[src/rtl/wb_resp_pkg.sv]
// Shared constants, FSM encoding and byte-lane helpers for the Wishbone register-bank responder.
package wb_resp_pkg;

   localparam logic [31:0] ID_DEFAULT = 32'h55534244;

   localparam logic [13:0] OFF_ID         = 14'h0000;
   localparam logic [13:0] OFF_SCRATCH0   = 14'h0004;
   localparam logic [13:0] OFF_SCRATCH1   = 14'h0008;
   localparam logic [13:0] OFF_COUNTER    = 14'h000C;
   localparam logic [13:0] OFF_IRQ_STATUS = 14'h0010;
   localparam logic [13:0] OFF_IRQ_ENABLE = 14'h0014;

   typedef enum logic [1:0] {
      ST_IDLE = 2'd0,
      ST_WAIT = 2'd1,
      ST_ACK  = 2'd2
   } wb_state_t;

   function automatic logic [31:0] lane_mask(input logic [3:0] sel);
      return {{8{sel[3]}}, {8{sel[2]}}, {8{sel[1]}}, {8{sel[0]}}};
   endfunction

   function automatic logic [31:0] merge_lanes(input logic [31:0] old_val,
                                               input logic [31:0] new_val,
                                               input logic [31:0] mask);
      return (old_val & ~mask) | (new_val & mask);
   endfunction

endpackage

[src/rtl/wb_resp_irq_unit.sv]
// Interrupt block: rising-edge capture into W1C status, enable mask, registered irq output.
module wb_resp_irq_unit #(
   parameter int IRQ_W = 4
) (
   input  logic             clk,
   input  logic             rst_n,
   input  logic [IRQ_W-1:0] irq_in,
   input  logic             status_we,
   input  logic             enable_we,
   input  logic [IRQ_W-1:0] wr_data,
   input  logic [IRQ_W-1:0] wr_mask,
   output logic [IRQ_W-1:0] status,
   output logic [IRQ_W-1:0] enable,
   output logic             irq
);

   logic [IRQ_W-1:0] irq_prev;
   logic [IRQ_W-1:0] rise;
   logic [IRQ_W-1:0] clr;

   assign rise = irq_in & ~irq_prev;
   assign clr  = status_we ? (wr_data & wr_mask) : '0;

   // Set is OR-ed in after the clear so a coincident edge survives the W1C.
   always_ff @(posedge clk or negedge rst_n) begin
      if (!rst_n) begin
         irq_prev <= '0;
         status   <= '0;
         enable   <= '0;
         irq      <= 1'b0;
      end else begin
         irq_prev <= irq_in;
         status   <= (status & ~clr) | rise;
         if (enable_we) begin
            enable <= (enable & ~wr_mask) | (wr_data & wr_mask);
         end
         irq <= |(status & enable);
      end
   end

endmodule

[src/rtl/wb_resp_regbank.sv]
// Wishbone classic responder with ID, scratch, free-running counter and interrupt registers.
// Optional macro WB_RESP_ERR_EN adds wb_ERR for unmapped accesses and writes to ID.
module wb_resp_regbank
   import wb_resp_pkg::*;
#(
   parameter int          WAIT_STATES = 1,
   parameter logic [31:0] ID_VALUE    = ID_DEFAULT,
   parameter int          IRQ_W       = 4
) (
   input  logic             clk,
   input  logic             rst_n,
   input  logic             wb_CYC,
   input  logic             wb_STB,
   input  logic             wb_WE,
   input  logic [13:0]      wb_ADR,
   input  logic [3:0]       wb_SEL,
   input  logic [31:0]      wb_DAT_MOSI,
   output logic [31:0]      wb_DAT_MISO,
   output logic             wb_ACK,
`ifdef WB_RESP_ERR_EN
   output logic             wb_ERR,
`endif
   input  logic [IRQ_W-1:0] irq_in,
   output logic             irq
);

   localparam logic [3:0] WS_M1 = (WAIT_STATES == 0) ? 4'd0 : 4'(WAIT_STATES - 1);

   wb_state_t   state, state_nx;
   logic [3:0]  wait_cnt, wait_cnt_nx;
   logic        accept;
   logic        commit;

   logic [13:0] adr_q;
   logic        we_q;
   logic [3:0]  sel_q;
   logic [31:0] dat_q;

   logic [31:0] scratch0, scratch1, counter;
   logic [31:0] mask;
   logic [31:0] rd_data;
   logic [31:0] status32, enable32;
   logic [13:0] addr_w;
   logic        hit_id, hit_s0, hit_s1, hit_cnt, hit_st, hit_en;
   logic        wr_ok;

   logic [IRQ_W-1:0] irq_status, irq_enable;

   always_ff @(posedge clk or negedge rst_n) begin
      if (!rst_n) begin
         state    <= ST_IDLE;
         wait_cnt <= 4'd0;
      end else begin
         state    <= state_nx;
         wait_cnt <= wait_cnt_nx;
      end
   end

   always_comb begin
      state_nx    = state;
      wait_cnt_nx = wait_cnt;
      accept      = 1'b0;
      case (state)
         ST_IDLE: begin
            if (wb_CYC && wb_STB) begin
               accept = 1'b1;
               if (WAIT_STATES == 0) begin
                  state_nx = ST_ACK;
               end else begin
                  state_nx    = ST_WAIT;
                  wait_cnt_nx = WS_M1;
               end
            end
         end
         ST_WAIT: begin
            if (!(wb_CYC && wb_STB)) begin
               state_nx = ST_IDLE;
            end else if (wait_cnt == 4'd0) begin
               state_nx = ST_ACK;
            end else begin
               wait_cnt_nx = wait_cnt - 4'd1;
            end
         end
         ST_ACK:  state_nx = ST_IDLE;
         default: state_nx = ST_IDLE;
      endcase
   end

   // The edge leaving ST_ACK is the one that commits writes and raises wb_ACK.
   assign commit = (state == ST_ACK);

   always_ff @(posedge clk or negedge rst_n) begin
      if (!rst_n) begin
         adr_q <= '0;
         we_q  <= 1'b0;
         sel_q <= '0;
         dat_q <= '0;
      end else if (accept) begin
         adr_q <= wb_ADR;
         we_q  <= wb_WE;
         sel_q <= wb_SEL;
         dat_q <= wb_DAT_MOSI;
      end
   end

   assign addr_w  = adr_q & 14'h3FFC;
   assign hit_id  = (addr_w == OFF_ID);
   assign hit_s0  = (addr_w == OFF_SCRATCH0);
   assign hit_s1  = (addr_w == OFF_SCRATCH1);
   assign hit_cnt = (addr_w == OFF_COUNTER);
   assign hit_st  = (addr_w == OFF_IRQ_STATUS);
   assign hit_en  = (addr_w == OFF_IRQ_ENABLE);
   assign wr_ok   = commit && we_q;
   assign mask    = lane_mask(sel_q);

   always_ff @(posedge clk or negedge rst_n) begin
      if (!rst_n) begin
         scratch0 <= '0;
         scratch1 <= '0;
         counter  <= '0;
      end else begin
         if (wr_ok && hit_s0) scratch0 <= merge_lanes(scratch0, dat_q, mask);
         if (wr_ok && hit_s1) scratch1 <= merge_lanes(scratch1, dat_q, mask);
         if (wr_ok && hit_cnt) begin
            counter <= merge_lanes(counter, dat_q, mask);
         end else begin
            counter <= counter + 32'd1;
         end
      end
   end

   wb_resp_irq_unit #(.IRQ_W(IRQ_W)) u_irq (
      .clk       (clk),
      .rst_n     (rst_n),
      .irq_in    (irq_in),
      .status_we (wr_ok && hit_st),
      .enable_we (wr_ok && hit_en),
      .wr_data   (dat_q[IRQ_W-1:0]),
      .wr_mask   (mask[IRQ_W-1:0]),
      .status    (irq_status),
      .enable    (irq_enable),
      .irq       (irq)
   );

   always_comb begin
      status32             = '0;
      enable32             = '0;
      status32[IRQ_W-1:0]  = irq_status;
      enable32[IRQ_W-1:0]  = irq_enable;
      rd_data              = '0;
      if (hit_id)  rd_data = ID_VALUE;
      if (hit_s0)  rd_data = scratch0;
      if (hit_s1)  rd_data = scratch1;
      if (hit_cnt) rd_data = counter;
      if (hit_st)  rd_data = status32;
      if (hit_en)  rd_data = enable32;
   end

`ifdef WB_RESP_ERR_EN
   logic err_access;
   assign err_access = !(hit_id || hit_s0 || hit_s1 || hit_cnt || hit_st || hit_en)
                       || (we_q && hit_id);

   always_ff @(posedge clk or negedge rst_n) begin
      if (!rst_n) begin
         wb_ACK      <= 1'b0;
         wb_ERR      <= 1'b0;
         wb_DAT_MISO <= '0;
      end else begin
         wb_ACK      <= commit && !err_access;
         wb_ERR      <= commit && err_access;
         wb_DAT_MISO <= (commit && !we_q) ? rd_data : '0;
      end
   end
`else
   always_ff @(posedge clk or negedge rst_n) begin
      if (!rst_n) begin
         wb_ACK      <= 1'b0;
         wb_DAT_MISO <= '0;
      end else begin
         wb_ACK      <= commit;
         wb_DAT_MISO <= (commit && !we_q) ? rd_data : '0;
      end
   end
`endif

endmodule

[config.mk]
export PLATFORM = asap7
export DESIGN_NAME = wb_resp_regbank
export DESIGN_NICKNAME = d
export VERILOG_FILES = /design/src/rtl/wb_resp_pkg.sv /design/src/rtl/wb_resp_irq_unit.sv /design/src/rtl/wb_resp_regbank.sv
export SDC_FILE = /design/constraint.sdc
export NUM_CORES = 1
export LEC_CHECK = 0
export BUFFER_PORTS_ARGS = -buffer_cell BUFx2_ASAP7_75t_R
export CAP_MARGIN = 20
export CELL_PAD_IN_SITES_DETAIL_PLACEMENT = 1
export CELL_PAD_IN_SITES_GLOBAL_PLACEMENT = 1
export CORE_ASPECT_RATIO = 0.75
export CORE_UTILIZATION = 40
export CORNER = BC
export CTS_BUF_LIST = BUFx16f_ASAP7_75t_R
export DETAILED_ROUTE_END_ITERATION = 10
export HOLD_SLACK_MARGIN = 12.0
export PLACE_DENSITY = 0.75
export SKIP_LAST_GASP = 1
export SYNTH_ARGS = -nofsm -noshare
export SYNTH_HDL_FRONTEND = slang
export SYNTH_SLANG_ARGS = --single-unit
[constraint.sdc]
# times in ps, capacitances in fF
create_clock -name clk -period 280 [get_ports clk]
set_clock_uncertainty 20 [all_clocks]
set_input_delay 42 -clock clk [delete_from_list [all_inputs] [get_ports clk]]
set_output_delay 42 -clock clk [all_outputs]
set_load 2 [all_outputs]
## Yosys cells after proc, flatten, opt, wreduce, memory -nomap -nowiden

Cells that the tools add are included.

| storage, ports and cells | value |
|---|---|
| output and inout port bits | 34 |
| logic and storage cells | 81 |
| bits of input ports | 59 |
| register bits after elaboration | 199 |

| operators by class | value |
|---|---|
| multiplexer cells | 19 |
| reduce and logical (&&, ||, !) cells | 16 |
| equal/unequal tests | 11 |
| bitwise operators | 18 |
| add/sub/neg operators | 2 |

Operators by type and width:

| operator | number |
|---|---|
| 2-to-1 mux 32 bit | 7 |
| AND 32 bit | 4 |
| OR 32 bit | 3 |
| adder 32 x 1 -> 32 bit (second input constant) | 1 |
| inverter 32 bit | 1 |
| 2-to-1 mux 31 bit | 1 |
| == test 12 x 2 -> 1 bit (second input constant) | 2 |
| == test 12 x 3 -> 1 bit (second input constant) | 2 |
| AND 4 bit | 5 |
| 2-to-1 mux 4 bit | 4 |
| logical NOT 14 bit | 1 |
| == test 12 x 1 -> 1 bit (second input constant) | 1 |
| inverter 4 bit | 3 |
| logical AND 1 bit | 8 |
| OR 4 bit | 2 |
| one-hot mux 4 bit (2 select lines) | 1 |
| 2-to-1 mux 2 bit | 3 |
| inequality test 2 bit (second input constant) | 3 |
| logical NOT 4 bit | 1 |
| one-hot mux 2 bit (2 select lines) | 1 |
| AND reduction 4 bit | 1 |
| OR reduction 4 bit | 1 |
| subtractor 4 x 1 -> 4 bit (second input constant) | 1 |
| inequality test 3 bit (second input constant) | 1 |
| other kinds (7) | 8 |

## Logic depth before layout (Yosys ltp)

Gate-level depths: netlist of the first run.

| depth | value |
|---|---|
| depth after elaboration | 8 |
| mapped depth | 8 |
| depth with buffers taken out | 5 |

## Cells and area by module

A second synthesis of the first run with hierarchy kept.

| unflattened totals | value |
|---|---|
| cells, all modules | 951 |
| area, all modules | 145.960 um^2 |

By module, submodules not included:

| module | times used | sequential area each (um^2) | cells an instance | area each (um^2) |
|---|---|---|---|---|
| wb_resp_regbank | 1 | 69.751 | 901 | 137.883 |
| wb_resp_irq_unit | 1 | 4.928 | 50 | 8.077 |

## Worst setup path before layout of the first run

OpenSTA, ideal clock, no wires.

| timing | value |
|---|---|
| path kind | register to register |
| start | register counter[3] |
| end | register counter[16] |
| arrival | 215.8 ps |
| stages on the path, launching flop included | 7 |
| library setup time | 14.7 ps |
| required time | 245.3 ps |
| path buffers | 1 |
| setup slack | 29.5 ps |
| clock period less this slack | 250.5 ps |
| cells stage by stage | DFFASRHQNx1 OR5x1 OR4x2 BUFx6f AOI21x1 AO21x1 AO22x2 |

| between the ends | value |
|---|---|
| word-level cells in the longest chain between the ends | 2 |

RTL lines:

| element | RTL line | RTL |
|---|---|---|
| start: declaration | wb_resp_regbank.sv:39 | `logic [31:0] scratch0, scratch1, counter;` |
| start signal: assignment | wb_resp_regbank.sv:125 | `counter <= merge_lanes(counter, dat_q, mask);` |
| start signal: assignment | wb_resp_regbank.sv:127 | `counter <= counter + 32'd1;` |
| adder 32 x 1 -> 32 bit | wb_resp_regbank.sv:127 |  |
| 2-to-1 mux 32 bit | wb_resp_regbank.sv:124 | `if (wr_ok && hit_cnt) begin` |

No other way between the ends.
A chain may end at the register's enable or synchronous reset.

## Worst setup path in the final report of the first run

| timing | value |
|---|---|
| start | register adr_q[6] |
| end | register counter[8] |

| between the ends | value |
|---|---|
| word-level cells in the longest chain between the ends | 3 |

RTL lines:

| element | RTL line | RTL |
|---|---|---|
| start: declaration | wb_resp_regbank.sv:34 | `logic [13:0] adr_q;` |
| start signal: assignment | wb_resp_regbank.sv:99 | `adr_q <= wb_ADR;` |
| == test 12 x 2 -> 1 bit | wb_resp_regbank.sv:110 | `assign hit_cnt = (addr_w == OFF_COUNTER);` |
| logical AND 1 bit | wb_resp_regbank.sv:124 |  |
| 2-to-1 mux 32 bit | wb_resp_regbank.sv:124 |  |

No other way between the ends.

==> results of run 1 <==
==> where the power goes <==
group	total, W	switching, W	internal, W	leakage [nW]
registers	0.000852	0.0000786	0.000773	20.7
clock network	0.00103	0.000450	0.000580	6.29
logic	0.000452	0.000250	0.000202	58.4
==> layout make-up <==
| cell class | count | area, um^2 |
|---|---|---|
| sequential | 197 | 74.7 |
| tie | 197 | 8.62 |
| timing repair buffer | 282 | 21.5 |
| multi-input combinational | 572 | 59.2 |
| fill | 2353 | 173 |
| tap | 120 | 3.50 |
| inverter | 88 | 3.85 |
| clock buffer | 17 | 5.45 |
| clock inverter | 14 | 1.49 |
==> cells by family after synthesis <==
logic type,count (synthesis)
other,1
DFF,197
and+or+nand+nor,287
xor gates and xnor gates,4
AOI/OAI and AO/OA,281
buffers and inverters,143
==> through the flow <==
stage               power [W]  util [%]
finish                0.00233      50.7
global route          0.00240      50.7
CTS                   0.00233      50.7
detailed placement    0.00125      45.8
global placement      0.00124      45.8
floorplan             0.00114         -
==> per-layer routing <==
metal	vias to the layer above	share of wire, %	global-route usage, %
M7	-	0	0
M2	6214	41	25.1
M3	582	48	19.4
M6	0	0	0
M1	3873	-	-
M4	60	9.0	2.45
M5	0	1.8	1.94
==> synthesized netlist by cell type, drive strengths merged <==
library cell  number  area (um^2)
AO22               6        0.802
AO21             104         9.13
AND4              14         1.43
XOR2               2        0.321
OA211              7        0.816
OA21              47         4.80
BUF               55         4.20
AND3              65         5.69
NOR2              64         5.60
TIEHI              1       0.0437
OR3               13         1.14
NOR3               4        0.642
AOI22              2        0.292
AOI221             7         1.43
AND5               8         1.81
NAND3              1        0.160
AO32              20         2.33
OR4               10         1.04
INV               88         3.85
AND2              38         3.38
XNOR2              2        0.321
AOI211             4        0.700
OR2               11        0.962
OAI21             14         1.63
NAND2             56         5.02
OR5                3        0.350
AO222              2        0.350
DFFASRHQN        197         74.7
OA222             17         2.97
OAI22              1        0.146
OA31               1        0.219
AOI21             47         5.48
AO221              2        0.292
==> flip-flops by register name (all words and copies together) (netlist names), 4 cells and up <==
name            cells
scratch1           32
dat_q              32
adr_q              12
wait_cnt            4
counter            32
sel_q               4
u_irq.enable        4
wb_DAT_MISO        32
u_irq.irq_prev      4
u_irq.status        4
scratch0           32
==> final timing paths <==
kind                                     startpoint                       end
max in group asynchronous                     rst_n  scratch0[16]$_DFFE_PN0P_
max                            adr_q[6]$_DFFE_PN0P_      counter[8]$_DFF_PN0_
min in group asynchronous                     rst_n  wb_DAT_MISO[1]$_DFF_PN0_
min reg2reg                scratch0[19]$_DFFE_PN0P_  scratch0[19]$_DFFE_PN0P_
max reg2reg                    adr_q[6]$_DFFE_PN0P_      counter[8]$_DFF_PN0_
min                                 wb_DAT_MOSI[26]     dat_q[26]$_DFFE_PN0P_
==> worst max-delay path: cells and delay by family (launching register included) <==
kind	cells	cell delay, ps
flip-flops	1	50
AO/OA/AOI/OAI	2	37
buffers and inverters	1	33
AND/OR/NAND/NOR	3	104
==> results.txt, run 1 <==
Status - finished, final reports clean
Inst Count DP - 1312
Max transition margin - 62.7%
Placed instance area - 161 um^2
NumNets Final - 1414
WL M2 - 1440 um
Routed wire length - 3520 um
CP endpoint kind - flop
Pre-antenna DRT Iters - 3
Via count - 10729
Final Instance Area - 178 um^2
Core area - 352 um^2
Main combinational cell family by area after synthesis - compound AO/OA/AOI/OAI gates
Initial Utilization - 40.4%
Share of layout cells above drive strength 1 - 32.8%
Commonest non-fill, non-tap cells in the layout - BUFx2, DFFASRHQNx1, TIEHIx1
P_leak - 85.4 nW
Total gr overflow - 0
Post-route worst setup slack - 13.5 ps
Count of different cell masters after synthesis - 41
GP Congestion - 0.553
Num CTS Buffers - 17
Row cnt - 60
Synthesized area per cell - 0.156 um^2
Pre-CTS setup slack - 23.5 ps
Final HPWL DP - 2400 um
Part of the cycle the worst path needs - 95.2%
Fin. Hold Viols - 0
Die H - 18.3 um
CP peak stage delay - 50 ps
Max Slew Vio Count - 0
Largest net degree at the start of global routing - 52
Crit-path max FO - 15
Max VDD drop - 8.26 mV
Min Tclk post-route - 266 ps
CTS max path bufs - 2
R2r setup slk - 14 ps
Routed WL per cell - 2.37 um
DR vias/cell - 7.22
Initial DRC count - 216
Worst path required time - 291 ps
DR WL M3 - 1710 um
Area of the die - 435 um^2
Post-DRT Antenna Nets - 0
Fmax - 3750 MHz
Critical-path top delay cell - DFFASRHQNx1
TNS Setup - 0 ps
Post-synthesis xor/xnor area fraction - 0.452%
Simple-gate share of the synthesized area - 19.2%
Adder-Cell Fraction of Synth Area - 0%
Post-CTS Resized - 0
Cells after Synth - 913
Setup Buffers After CTS - 0
Power Dens Cells - 13100 mW/mm^2
Crit path kind - reg2reg
Commonest non-fill, non-tap cell in the layout - BUFx2
Most frequent CP cell - AND4x1
First-pass GRT wire length - 5480 um
Total GRT Usage - 9.92%
Compound-cell area share of the yosys netlist - 22.1%
Die X - 23.8 um
Clock slew at reported path FFs - 11 ps
Critical Path, Cell by Cell - AND4x1, AND4x1, NAND2x1, BUFx3, AO32x1, AOI21x1
RSZ-0062 raised after global routing - no
Drt drc - 0
Worst r2r path cells - 6
Max-Cap Viols - 0
Final setup viols - 0
Later-pin clock latency in the skew report - 49 ps
Syn-to-layout area delta - 25.6%
Worst hold slack - 18.4 ps
Data arrival, critical path - 277 ps
I/O pins - 93
CTS root buf - BUFx16f
Vias in the first global route - 10016
Port bufs - 90
M4 wire length - 315 um
CP startpoint kind - flop
#FFs+latches synth - 197
YS warnings - 1
Hold buffers post-CTS - 144
Post-synthesis sequential area ratio - 52.6%
Htree depth - 4
Cell Count, Final, Fillers Out - 1487
Hold Path Class - in2reg
Antenna Cells - 0
Worst-margin pin slew - 119 ps
Hold depth - 5
Mapped cell area - 142 um^2
Clk sink count - 197
TritonCTS clock tree - built
No activity file was read; power rests on OpenSTA's default activity.
==> inputs of run 2 (changes only) <==
- clock period: 280 -> 340 ps (I/O delays scaled with it)
==> run 2 against run 1 <==
Against the previous run:
- final area down 1.7%
- global-route usage fell by 0.22 points
- die area unchanged
- worst setup slack better by 28 ps
- first-iteration DRC count is 48% higher
- clock power fell by 15%
- combinational power down 26%
==> results.txt, run 2 (synthesis results as in run 1) <==
Status - finished, final reports clean (unchanged)
Row cnt - 60 (unchanged)
I/O pins - 93 (unchanged)
Final HPWL DP - 2320 um (was 2400 um)
Setup Buffers After CTS - 0 (unchanged)
Clk sink count - 197 (unchanged)
Pre-CTS setup slack - 57.6 ps (was 23.5 ps)
Final setup viols - 0 (unchanged)
Max VDD drop - 6.37 mV (was 8.26 mV)
Part of the cycle the worst path needs - 87.9% (was 95.2%)
CP startpoint - adr_q[10]$_DFFE_PN0P_ (was adr_q[6]$_DFFE_PN0P_)
NumNets Final - 1373 (was 1414)
Worst r2r src - adr_q[10]$_DFFE_PN0P_ (was adr_q[6]$_DFFE_PN0P_)
R2r endpoint - wb_DAT_MISO[11]$_DFF_PN0_ (was counter[8]$_DFF_PN0_)
P_leak - 81.4 nW (was 85.4 nW)
Max-Cap Viols - 0 (unchanged)
DR vias/cell - 7.33 (was 7.22)
Die X - 23.8 um (unchanged)
Via count - 10601 (was 10729)
Syn-to-layout area delta - 23.5% (was 25.6%)
Sink of the worst hold path - dat_q[29]$_DFFE_PN0P_ (was dat_q[26]$_DFFE_PN0P_)
Fill count - 2283 (was 2353)
Fin. Hold Viols - 0 (unchanged)
Routed wire length - 3470 um (was 3520 um)
First-pass GRT wire length - 5340 um (was 5480 um)
Total chip power - 0.00192 W (was 0.00233 W)
Total gr overflow - 0 (unchanged)
TritonCTS clock tree - built (unchanged)
Htree depth - 4 (unchanged)
Antenna Cells - 0 (unchanged)
Worst-margin pin slew - 147 ps (was 119 ps)
Hold_sp - wb_DAT_MOSI[29] (was wb_DAT_MOSI[26])
CP startpoint kind - flop (unchanged)
Commonest non-fill, non-tap cells in the layout - BUFx2, DFFASRHQNx1, TIEHIx1 (unchanged)
Share of layout cells above drive strength 1 - 30.9% (was 32.8%)
Initial Utilization - 40.4% (unchanged)
R2r setup slk - 41 ps (was 14 ps)
GP Congestion - 0.564 (was 0.553)
Drt drc - 0 (unchanged)
Hold depth - 4 (was 5)
Hold buffers post-CTS - 132 (was 144)
Routed WL per cell - 2.40 um (was 2.37 um)
Post-DRT Antenna Nets - 0 (unchanged)
Worst path required time - 351 ps (was 291 ps)
Initial DRC count - 320 (was 216)
Fmax - 3340 MHz (was 3750 MHz)
Hold Path Class - in2reg (unchanged)
Area of the die - 435 um^2 (unchanged)
Clock slew at reported path FFs - 13 ps (was 11 ps)
Commonest non-fill, non-tap cell in the layout - BUFx2 (unchanged)
Vias in the first global route - 9661 (was 10016)
Post-CTS Resized - 0 (unchanged)
Min Tclk post-route - 299 ps (was 266 ps)
RSZ-0062 raised after global routing - no (unchanged)
Crit-path max FO - 26 (was 15)
Worst r2r path cells - 5 (was 6)
Post-route worst setup slack - 41.0 ps (was 13.5 ps)
Data arrival, critical path - 310 ps (was 277 ps)
CTS max path bufs - 2 (unchanged)
Pre-antenna DRT Iters - 4 (was 3)
CTS root buf - BUFx16f (unchanged)
Core area - 352 um^2 (unchanged)
Crit path kind - reg2reg (unchanged)
Total GRT Usage - 9.71% (was 9.92%)
Max Slew Vio Count - 0 (unchanged)
Power Dens Cells - 10900 mW/mm^2 (was 13100 mW/mm^2)
TNS Setup - 0 ps (unchanged)
Largest net degree at the start of global routing - 51 (was 52)
Port bufs - 90 (unchanged)
Num CTS Buffers - 17 (unchanged)
Later-pin clock latency in the skew report - 57 ps (was 49 ps)
CP endpoint kind - flop (unchanged)
Max transition margin - 54.0% (was 62.7%)
Die H - 18.3 um (unchanged)
run 2: cell count changes in the layout (fill, tap and decap cells not counted), sizes merged:
| cell | delta |
|---|---|
| BUF | -41 |
| CKINVDC | +1 |
run 2: through the flow:
stage                     instance area (um^2)  util [%]  hold WS (ps)  std cells
after floorplan                            151         -          14.1       1109
after global placement                     158      45.0          18.9       1283
after detailed placement                   158      45.0          19.2       1283
after CTS                                  175      49.9          12.0       1447
after global routing                       175      49.9          13.4       1447
final                                      175      49.9          14.4       1447
run 2: layer usage:
metal / GRT usage, % / wire (um) / share of wire (%) / up-vias
M7: 0 / 0 / 0 / -
M3: 19.0 / 1680 / 48 / 625
M5: 1.97 / 62 / 1.8 / 0
M2: 24.7 / 1390 / 40 / 6127
M1: - / - / - / 3792
M4: 2.10 / 335 / 9.6 / 57
M6: 0 / 0 / 0 / 0
run 2: cell type report:
class                   count  area, um^2  area share [%]
clock inverters            15        1.92            1.10
clock buffers              17        5.45            3.11
well taps                 120        3.50            2.00
multi-input cells         572        59.2            33.8
repair buffers            241        18.1            10.3
flip-flops and latches    197        74.7            42.6
tie cells                 197        8.62            4.91
inverters                  88        3.85            2.19
run 2: worst max-delay path by stage:
stage,end,slack (ps),cells past startpoint
after global routing,counter[27]$_DFF_PN0_,37,6
after detailed placement,counter[27]$_DFF_PN0_,58,6
after CTS,counter[27]$_DFF_PN0_,45,6
final,wb_DAT_MISO[11]$_DFF_PN0_,41,5
after global placement,counter[27]$_DFF_PN0_,60,6
after floorplan,counter[16]$_DFF_PN0_,90,6
run 2: critical path, stage by stage (launching register included):
cell,delay [ps]
DFFASRHQNx1,48
AND4x1,52
AND4x1,54
NAND2x2,46
OA222x2,33
NOR2x1,8
run 2: report_power, final:
group / internal [W] / total (W) / switching (W)
combinational: 0.000145 / 0.000333 / 0.000188
sequential: 0.000636 / 0.000714 / 0.0000778
clock: 0.000486 / 0.000872 / 0.000386
==> inputs of run 3 (changes only) <==
--- a/config.mk
+++ b/config.mk
@@ -15,4 +15,5 @@
 export CTS_BUF_LIST = BUFx16f_ASAP7_75t_R
 export DETAILED_ROUTE_END_ITERATION = 10
+export GPL_TIMING_DRIVEN = 0
 export HOLD_SLACK_MARGIN = 12.0
 export PLACE_DENSITY = 0.75
==> constraint.sdc (replaced) <==
# times in ps, capacitances in fF
create_clock -name clk -period 340 [get_ports clk]
set_clock_uncertainty 20 [all_clocks]
set_input_delay 17 -clock clk [delete_from_list [all_inputs] [get_ports clk]]
set_output_delay 17 -clock clk [all_outputs]
set_load 2 [all_outputs]
==> run 3 against run 2 <==
Against the previous run:
- flip-flop and latch count is the same
- wire length grew 19%
- global-route usage grew 1.8 points
- via count grew 9.8%
- final area grew 8.1%
- total power grew 5.4%
- register-to-register slack gained 15 ps
- critical path depth grew 1
- utilization grew 4.0 points
- die area is the same
- critical endpoint is now counter[16]$_DFF_PN0_
==> results.txt, run 3 (synthesis results as in run 1) <==
DR vias/cell - 7.18 (was 7.33)
CP peak stage delay - 60 ps (was 54 ps)
RSZ-0062 raised after global routing - no (unchanged)
Fmax - 3520 MHz (was 3340 MHz)
Critical-path top delay cell - DFFASRHQNx1 (was AND4x1)
Cell Count, Final, Fillers Out - 1622 (was 1447)
Clock power share - 44.0% (was 45.5%)
Clock slew at reported path FFs - 13 ps (about the same)
Max-Cap Viols - 0 (unchanged)
CP startpoint kind - flop (unchanged)
P_leak - 91.2 nW (was 81.4 nW)
Core area - 352 um^2 (unchanged)
Row cnt - 60 (unchanged)
Setup Buffers After CTS - 0 (unchanged)
Critical Path, Cell by Cell - OR5x1, OR4x2, BUFx6f, AOI21x1, AO21x1, AO22x2 (was AND4x1, AND4x1, NAND2x2, OA222x2, NOR2x1)
Inst Count DP - 1322 (was 1283)
Max VDD drop - 6.52 mV (was 6.37 mV)
TNS Setup - 0 ps (unchanged)
Post-DRT Antenna Nets - 0 (unchanged)
I/O pins - 93 (unchanged)
Crit-path max FO - 10 (was 26)
Die X - 23.8 um (unchanged)
Syn-to-layout area delta - 33.4% (was 23.5%)
Commonest non-fill, non-tap cell in the layout - BUFx2 (unchanged)
Initial DRC count - 283 (was 320)
Htree depth - 4 (unchanged)
Die H - 18.3 um (unchanged)
Worst path required time - 352 ps (was 351 ps)
Final HPWL DP - 2590 um (was 2320 um)
Fin. Hold Viols - 0 (unchanged)
Crit path kind - reg2reg (unchanged)
Hold Path Class - in2reg (unchanged)
Antenna Cells - 0 (unchanged)
Final setup viols - 0 (unchanged)
Sw frac - 34.5% (was 34.0%)
Area of the die - 435 um^2 (unchanged)
Routed WL per cell - 2.54 um (was 2.40 um)
Pre-antenna DRT Iters - 4 (unchanged)
CP endpoint kind - flop (unchanged)
DR WL M3 - 2120 um (was 1680 um)
Max transition margin - 41.5% (was 54.0%)
Max Slew Vio Count - 0 (unchanged)
Register share of total power - 34.6% (was 37.2%)
Share of layout cells above drive strength 1 - 39.0% (was 30.9%)
Clk sink count - 197 (unchanged)
Via count - 11639 (was 10601)
Vias in the first global route - 10918 (was 9661)
Num CTS Buffers - 17 (unchanged)
Int Power - 0.00132 W (was 0.00127 W)
Power Dens Cells - 10700 mW/mm^2 (was 10900 mW/mm^2)
Total GRT Usage - 11.6% (was 9.71%)
Initial Utilization - 40.4% (unchanged)
Total gr overflow - 0 (unchanged)
NumNets Final - 1548 (was 1373)
WL M2 - 1510 um (was 1390 um)
Worst hold slack - 14.4 ps (about the same)
Later-pin clock latency in the skew report - 53 ps (was 57 ps)
M4 wire length - 430 um (was 335 um)
Net Sw Power - 0.000697 W (was 0.000652 W)
TritonCTS clock tree - built (unchanged)
Drt drc - 0 (unchanged)
Largest net degree at the start of global routing - 76 (was 51)
Routed wire length - 4130 um (was 3470 um)
Commonest non-fill, non-tap cells in the layout - BUFx2, DFFASRHQNx1, TIEHIx1 (unchanged)
Worst-margin pin slew - 187 ps (was 147 ps)
Data arrival, critical path - 296 ps (was 310 ps)
First-pass GRT wire length - 6220 um (was 5340 um)
Worst path top cell family by delay - simple AND/OR/NAND/NOR gates (unchanged)
Part of the cycle the worst path needs - 83.6% (was 87.9%)
Port bufs - 90 (unchanged)
Status - finished, final reports clean (unchanged)
Comb pwr share - 21.3% (was 17.3%)
CTS root buf - BUFx16f (unchanged)
GP Congestion - 0.571 (was 0.564)
CTS max path bufs - 2 (unchanged)
Min Tclk post-route - 284 ps (was 299 ps)
CP bufs+invs - 1 (was 0)
[run 3: through the flow]
| step | area, um^2 | util (%) | power (W) | worst slack (ps) |
|---|---|---|---|---|
| final | 189 | 53.9 | 0.00202 | 55.6 |
| after global routing | 189 | 53.9 | 0.00208 | 47.9 |
| after CTS | 189 | 53.9 | 0.00201 | 57.9 |
| after detailed placement | 162 | 46.0 | 0.00103 | 63.7 |
| after global placement | 161 | 45.7 | 0.00102 | 32.7 |
| after floorplan | 151 | - | 0.000939 | 89.5 |
[run 3: worst register-to-register path, stage delays in order (launching register included)]
cell         delay, ps
DFFASRHQNx1         60
OR5x1               50
OR4x2               48
BUFx6f              24
AOI21x1             30
AO21x1              21
AO22x2              16
[run 3: repair_timing]
action                                 4_1_cts  5_1_grt
gates resized for setup                      0        0
hold buffers                               268        0
setup endpoints to repair                    0        0
endpoints found under the hold margin      255        0
[run 3: final cells by class]
| type | count | area [um^2] |
|---|---|---|
| Tie cell | 197 | 8.62 |
| Inverter | 88 | 3.85 |
| Clock buffer | 17 | 5.45 |
| Tap cell | 120 | 3.50 |
| Clock inverter | 15 | 2.87 |
| Timing Repair Buffer | 361 | 27.1 |
| Multi-Input combinational cell | 572 | 59.2 |
| Sequential cell | 197 | 74.7 |
| Fill cell | 2450 | 162 |
| Buffer | 55 | 4.20 |
[run 3: per-layer routing]
layer,GRT usage (%),vias up,share of wire (%)
M3,24.2,741,51
M5,1.84,2,1.7
M4,3.79,74,10
M1,-,4142,-
M2,26.7,6680,37
M6,0,0,0.024
M7,0,-,0
[run 3: final timing paths]
check                                         start                       end  slack, ps  cells after the start
max                            counter[3]$_DFF_PN0_     counter[16]$_DFF_PN0_         56                      6
min                                 wb_DAT_MOSI[29]     dat_q[29]$_DFFE_PN0P_         14                      7
max reg2reg                    counter[3]$_DFF_PN0_     counter[16]$_DFF_PN0_         56                      6
min reg2reg                scratch0[23]$_DFFE_PN0P_  scratch0[23]$_DFFE_PN0P_         19                      1
max in group asynchronous                     rst_n      adr_q[7]$_DFFE_PN0P_        153                      8
min in group asynchronous                     rst_n  wb_DAT_MISO[5]$_DFF_PN0_         15                      6
[run 3: power by group through the flow]
stage	sequential [W]	combinational (W)	clock, W
floorplan	0.000699	0.000240	0
finish	0.000700	0.000432	0.000890
CTS	0.000698	0.000418	0.000895
global placement	0.000712	0.000309	0
global route	0.000703	0.000450	0.000924
detailed placement	0.000710	0.000318	0
